`src/rtl/switch_pkg.sv`:
```
// Shared definitions for the pushbutton conditioner: repeat FSM encoding,
// default timing constants and a counter-width helper.
package switch_pkg;

  typedef enum logic [1:0] {
    RPT_IDLE   = 2'd0,
    RPT_DELAY  = 2'd1,
    RPT_REPEAT = 2'd2
  } rpt_state_e;

  // Defaults assume a 25 MHz clock: 10 ms debounce, 500 ms first repeat, 100 ms period.
  localparam int DEFAULT_DEBOUNCE_LIMIT = 250000;
  localparam int DEFAULT_REPEAT_DELAY   = 12500000;
  localparam int DEFAULT_REPEAT_PERIOD  = 2500000;

  // Width of a counter that only ever needs to reach limit-1 (at least one bit).
  function automatic int cnt_width(input int limit);
    return (limit > 1) ? $clog2(limit) : 1;
  endfunction

endpackage

```
`src/rtl/switch_channel.sv`:
```
// One pushbutton: 2-flop synchronizer, counter debounce, press pulse and
// auto-repeat FSM. All outputs are registered.
module switch_channel
  import switch_pkg::*;
#(
  parameter int DEBOUNCE_LIMIT = DEFAULT_DEBOUNCE_LIMIT,
  parameter int REPEAT_DELAY   = DEFAULT_REPEAT_DELAY,
  parameter int REPEAT_PERIOD  = DEFAULT_REPEAT_PERIOD
) (
  input  logic i_Clk,
  input  logic i_Rst_L,
  input  logic switch_raw,
  output logic switch_level,
  output logic switch_press,
  output logic switch_repeat
);

  localparam int DW = cnt_width(DEBOUNCE_LIMIT);
  localparam int RW = cnt_width((REPEAT_DELAY > REPEAT_PERIOD) ? REPEAT_DELAY : REPEAT_PERIOD);
  localparam logic [DW-1:0] DEB_MAX = DW'(DEBOUNCE_LIMIT - 1);
  localparam logic [RW-1:0] DLY_MAX = RW'(REPEAT_DELAY - 1);
  localparam logic [RW-1:0] PER_MAX = RW'(REPEAT_PERIOD - 1);

  logic [1:0]    sync_r;
  logic          stable_r;
  logic [DW-1:0] deb_cnt_r;
  rpt_state_e    state_r;
  rpt_state_e    state_s;
  logic [RW-1:0] rpt_cnt_r;
  logic [RW-1:0] rpt_cnt_s;
  logic          press_s;
  logic          repeat_s;

  // Two-flop synchronizer for the asynchronous button input
  always_ff @(posedge i_Clk) begin
    if (!i_Rst_L) begin
      sync_r <= 2'b00;
    end else begin
      sync_r <= {sync_r[0], switch_raw};
    end
  end

  // Debounce: the stable level flips only after DEBOUNCE_LIMIT consecutive differing clocks
  always_ff @(posedge i_Clk) begin
    if (!i_Rst_L) begin
      stable_r  <= 1'b0;
      deb_cnt_r <= '0;
    end else if (sync_r[1] != stable_r) begin
      if (deb_cnt_r == DEB_MAX) begin
        stable_r  <= ~stable_r;
        deb_cnt_r <= '0;
      end else begin
        deb_cnt_r <= deb_cnt_r + DW'(1);
      end
    end else begin
      deb_cnt_r <= '0;
    end
  end

  // The previous registered level tells us which clock is the first one at 1
  assign press_s = stable_r & ~switch_level;

  // Repeat FSM state register
  always_ff @(posedge i_Clk) begin
    if (!i_Rst_L) begin
      state_r   <= RPT_IDLE;
      rpt_cnt_r <= '0;
    end else begin
      state_r   <= state_s;
      rpt_cnt_r <= rpt_cnt_s;
    end
  end

  // Repeat FSM next state; a debounced release wins over any due pulse
  always_comb begin
    state_s   = state_r;
    rpt_cnt_s = rpt_cnt_r;
    case (state_r)
      RPT_IDLE: begin
        rpt_cnt_s = '0;
        if (press_s) begin
          state_s = RPT_DELAY;
        end else begin
          state_s = RPT_IDLE;
        end
      end
      RPT_DELAY: begin
        if (!stable_r) begin
          state_s   = RPT_IDLE;
          rpt_cnt_s = '0;
        end else if (rpt_cnt_r == DLY_MAX) begin
          state_s   = RPT_REPEAT;
          rpt_cnt_s = '0;
        end else begin
          rpt_cnt_s = rpt_cnt_r + RW'(1);
        end
      end
      RPT_REPEAT: begin
        if (!stable_r) begin
          state_s   = RPT_IDLE;
          rpt_cnt_s = '0;
        end else if (rpt_cnt_r == PER_MAX) begin
          rpt_cnt_s = '0;
        end else begin
          rpt_cnt_s = rpt_cnt_r + RW'(1);
        end
      end
      default: begin
        state_s   = RPT_IDLE;
        rpt_cnt_s = '0;
      end
    endcase
  end

  // Repeat FSM output decode
  always_comb begin
    repeat_s = 1'b0;
    case (state_r)
      RPT_DELAY:  repeat_s = stable_r && (rpt_cnt_r == DLY_MAX);
      RPT_REPEAT: repeat_s = stable_r && (rpt_cnt_r == PER_MAX);
      default:    repeat_s = 1'b0;
    endcase
  end

  // Registered outputs
  always_ff @(posedge i_Clk) begin
    if (!i_Rst_L) begin
      switch_level  <= 1'b0;
      switch_press  <= 1'b0;
      switch_repeat <= 1'b0;
    end else begin
      switch_level  <= stable_r;
      switch_press  <= press_s;
      switch_repeat <= repeat_s;
    end
  end

endmodule

```
`src/rtl/switch_conditioner.sv`:
```
// Four independent pushbutton channels: debounced level, press pulse and
// auto-repeat pulse per button; bit n-1 of each output belongs to i_Switch_n.
module switch_conditioner
  import switch_pkg::*;
#(
  parameter int DEBOUNCE_LIMIT = DEFAULT_DEBOUNCE_LIMIT,
  parameter int REPEAT_DELAY   = DEFAULT_REPEAT_DELAY,
  parameter int REPEAT_PERIOD  = DEFAULT_REPEAT_PERIOD
) (
  input  logic       i_Clk,
  input  logic       i_Rst_L,
  input  logic       i_Switch_1,
  input  logic       i_Switch_2,
  input  logic       i_Switch_3,
  input  logic       i_Switch_4,
  output logic [3:0] o_Switch_Level,
  output logic [3:0] o_Switch_Press,
  output logic [3:0] o_Switch_Repeat
);

  logic [3:0] raw_s;

  assign raw_s = {i_Switch_4, i_Switch_3, i_Switch_2, i_Switch_1};

  for (genvar ch = 0; ch < 4; ch++) begin : g_ch
    switch_channel #(
      .DEBOUNCE_LIMIT (DEBOUNCE_LIMIT),
      .REPEAT_DELAY   (REPEAT_DELAY),
      .REPEAT_PERIOD  (REPEAT_PERIOD)
    ) u_channel (
      .i_Clk         (i_Clk),
      .i_Rst_L       (i_Rst_L),
      .switch_raw    (raw_s[ch]),
      .switch_level  (o_Switch_Level[ch]),
      .switch_press  (o_Switch_Press[ch]),
      .switch_repeat (o_Switch_Repeat[ch])
    );
  end

endmodule

```
`config.mk`:
```
export PLATFORM = asap7
export DESIGN_NAME = switch_conditioner
export DESIGN_NICKNAME = d
export VERILOG_FILES = /design/src/rtl/switch_pkg.sv /design/src/rtl/switch_channel.sv /design/src/rtl/switch_conditioner.sv
export SDC_FILE = /design/constraint.sdc
export NUM_CORES = 1
export LEC_CHECK = 0
export BUFFER_PORTS_ARGS = -buffer_cell BUFx2_ASAP7_75t_R
export CAP_MARGIN = 20
export CORE_UTILIZATION = 40
export CORNER = TC
export CTS_CLUSTER_DIAMETER = 30
export DETAILED_ROUTE_END_ITERATION = 8
export SLEW_MARGIN = 20
export SYNTH_ARGS = -nofsm -noshare
export SYNTH_HDL_FRONTEND = slang
export SYNTH_SLANG_ARGS = --single-unit
```
`constraint.sdc`:
```
# times in ps, capacitances in fF
create_clock -name i_Clk -period 380 [get_ports i_Clk]
set_clock_uncertainty 10 [all_clocks]
set_input_delay 38 -clock i_Clk [delete_from_list [all_inputs] [get_ports i_Clk]]
set_output_delay 38 -clock i_Clk [all_outputs]
set_load 2 [all_outputs]
```
==> metrics <==
Hold Path Stages=5; ys flop type=DFFHQNx1; Mapped Avg Cell Area=0.1378 um^2; Syn Nets=roughly 940; LEAKAGE=131.2 nW; Layout fillers=1525; final wirelength=approximately 1.9 mm; root buf cell=BUFx4; Die W=roughly 20 um; layout cell share with drive strength beyond 1=around 29%; Crit Path Max Fanout=24; Pre-antenna DRT Iters=4; PwrDens=8118 mW/mm^2; slew margin rel.=62.59%; area growth from synthesis to layout=8.222%; Starting Density=between 40% and 50%; non-filler cells, final=1112; critical path required time=roughly 450 ps; final net count=973; WL/cell=between 1.5 and 2 um; row cnt=66; Core Area=between 300 and 400 um^2; CTS Buffer Depth=2; distinct cell type count after synthesis=30; Final Setup Violations=0; clock transition at the registers of the reported paths=around 18 ps; register area share after synthesis=a little under half; vias per inst=about 7.0; fraction of registers with async set/reset=0%; R2R cell count=5; post-CTS sizing=0; largest net degree at the start of global routing=29; outcome=completed; first-pass GRT wire length=roughly 3.2 mm; die area=399.1 um^2; max_cap viols=0; Tightest Pin Transition=between 100 and 150 ps; setup TNS=0 ps; IO Pins=18; CP Capture Type=flop; Setup crit start=g_ch[0].u_channel.rpt_cnt_r[2]$_SDFF_PN0_; # H-tree levels=4; Hold Slack=9.590 ps; Finished Cell Area=139.9 um^2; Final HPWL DP=between 1 and 1.5 mm; Final ANT Viol Nets=0; Num CTS Buffers=17; diodes inserted=0; RSZ-0062 raised after global routing=no; DRT iter0 DRCs=203; total number of vias=7796; HP Class=input port to flop; GRT Resource Usage Total=under 10%; vias in the first global route=7409; Util after Layout=a little over two fifths; Cell Area, Synth=approximately 130 um^2; WHS Endpoint=g_ch[0].u_channel.sync_r[0]$_SDFF_PN0_; crit start category=flop; Synth Register Bits=200; GR Overflow Total=0; R2R setup slack=between 15 and 20 ps; CP arrival=432 ps; Worst Min Path Start=i_Switch_1; Final GP Congestion=roughly 0.52; clock sink count=200; reg-to-reg endpoint=g_ch[0].u_channel.rpt_cnt_r[18]$_SDFF_PN0_; worst skew pair latency=roughly 87 ps; FMAX=about 2800 MHz; crit path kind=flop to flop; Post-route DRC=0; Yosys warning count=1; post-layout min period=between 300 and 400 ps; Final Hold Viols=0; placed insts=approximately 1100; Final Max Tran Viols=0; Max IR drop VDD=around 3500 uV; Setup Fix Bufs, Post-CTS=0; worst flop-to-flop path startpoint=g_ch[0].u_channel.rpt_cnt_r[2]$_SDFF_PN0_; fin crit share=between 90% and 100%; Post-Syn Instances=~940; area post-placement=around 130 um^2; port bufs=17; Die Y=19.98 um; CTS tree=built
-- per-stage QoR --
step	power (mW)	setup WS, ps
after floorplan	0.6543	27.22
after global placement	0.6561	26.67
after detailed placement	0.6562	22.89
after CTS	1.146	16.82
after global routing	1.162	6.559
final	1.136	17.32
-- layer usage --
metal	GRT usage, %	routed length (um)
M7	0	0
M6	0	0
M5	1.349	25
M4	1.843	73
M3	11.32	906
M2	13.87	864
-- placed cells by master, fill, tap and decap left out, types with 2 or more instances in the layout --
master,instances
INVx1,70
OA211x2,33
DFFHQNx1,200
OR5x1,27
XOR2x2,47
OA21x2,10
NAND3x1,3
AOI21x1,2
INVx6,4
BUFx24,2
OR4x1,57
OR3x1,66
AND4x1,25
INVx3,4
BUFx2,34
XNOR2x2,14
AND2x2,62
BUFx3,21
OAI21x1,41
NOR2x1,7
BUFx6f,3
OR5x2,3
AND3x1,107
NAND2x1,79
BUFx10,16
OR2x2,25
NOR3x1,7
-- worst max path at each step --
stage               slack (ps)  cells after the start                                    endpoint
floorplan                   27                      7  g_ch[0].u_channel.rpt_cnt_r[18]$_SDFF_PN0_
global placement            27                      5   g_ch[0].u_channel.rpt_cnt_r[1]$_SDFF_PN0_
detailed placement          23                      5   g_ch[0].u_channel.rpt_cnt_r[1]$_SDFF_PN0_
CTS                         17                      5  g_ch[0].u_channel.rpt_cnt_r[18]$_SDFF_PN0_
global route                 7                      5  g_ch[0].u_channel.rpt_cnt_r[18]$_SDFF_PN0_
finish                      17                      5  g_ch[0].u_channel.rpt_cnt_r[18]$_SDFF_PN0_
-- worst max-delay path: stages, from the launching register on --
cell	delay, ps
DFFHQNx1	61
OR5x1	64
OR5x1	52
OR5x2	57
AO32x2	72
AND2x2	38
-- synth_stat cells (all sizes together) (10+ instances only) --
cell | number | area share [%]
AND4 | 25 | 2.0
DFFHQN | 200 | 45
AND3 | 107 | 7.2
OR5 | 30 | 2.7
OR2 | 26 | 1.8
OR3 | 66 | 4.5
AND2 | 62 | 4.2
NAND2 | 79 | 5.3
OR4 | 58 | 4.6
INV | 70 | 2.4
BUF | 46 | 2.7
OA211 | 33 | 3.0
XOR2 | 47 | 5.8
XNOR2 | 14 | 1.7
OAI21 | 41 | 3.7
OA21 | 10 | 0.79
-- flip-flops by register name (all words and copies together) (netlist names) --
name and flops:
g_ch.u_channel.rpt_cnt_r 96, g_ch.u_channel.switch_press 4, g_ch.u_channel.stable_r 4, g_ch.u_channel.deb_cnt_r 72, g_ch.u_channel.switch_repeat 4, g_ch.u_channel.sync_r 8, g_ch.u_channel.state_r 8, g_ch.u_channel.switch_level 4
-- what timing repair did --
item                                    CTS  global route
endpoints found under the setup margin    0             0
endpoints found under the hold margin    13             0
hold buffers                             15             0
-- cell families after synthesis --
| group | count (synthesis) | share of synthesized area (%) |
|---|---|---|
| flip-flops | 200 | 45.11 |
| AND/OR/NAND/NOR | 470 | 34.05 |
| AO/OA/AOI/OAI | 91 | 8.188 |
| XOR/XNOR | 61 | 7.567 |
| buffers and inverters | 116 | 5.086 |
-- power by group --
group	internal, mW	total (mW)	switching (mW)
clock	0.261	0.501	0.240
sequential	0.623	0.624	0.00117
combinational	0.00578	0.0106	0.00479
-- final cells by class --
| type | count | area (um^2) | area share [%] |
|---|---|---|---|
| Clock buffer | 22 | 4.505 | 3.220 |
| Clock inverter | 10 | 1.181 | 0.8441 |
| Inverter | 70 | 3.062 | 2.188 |
| Multi-Input combinational cell | 622 | 64.39 | 46.02 |
| Sequential cell | 200 | 58.32 | 41.68 |
| Tap cell | 132 | 3.849 | 2.751 |
| Timing Repair Buffer | 56 | 4.607 | 3.293 |
No activity file was read; power rests on OpenSTA's default activity.
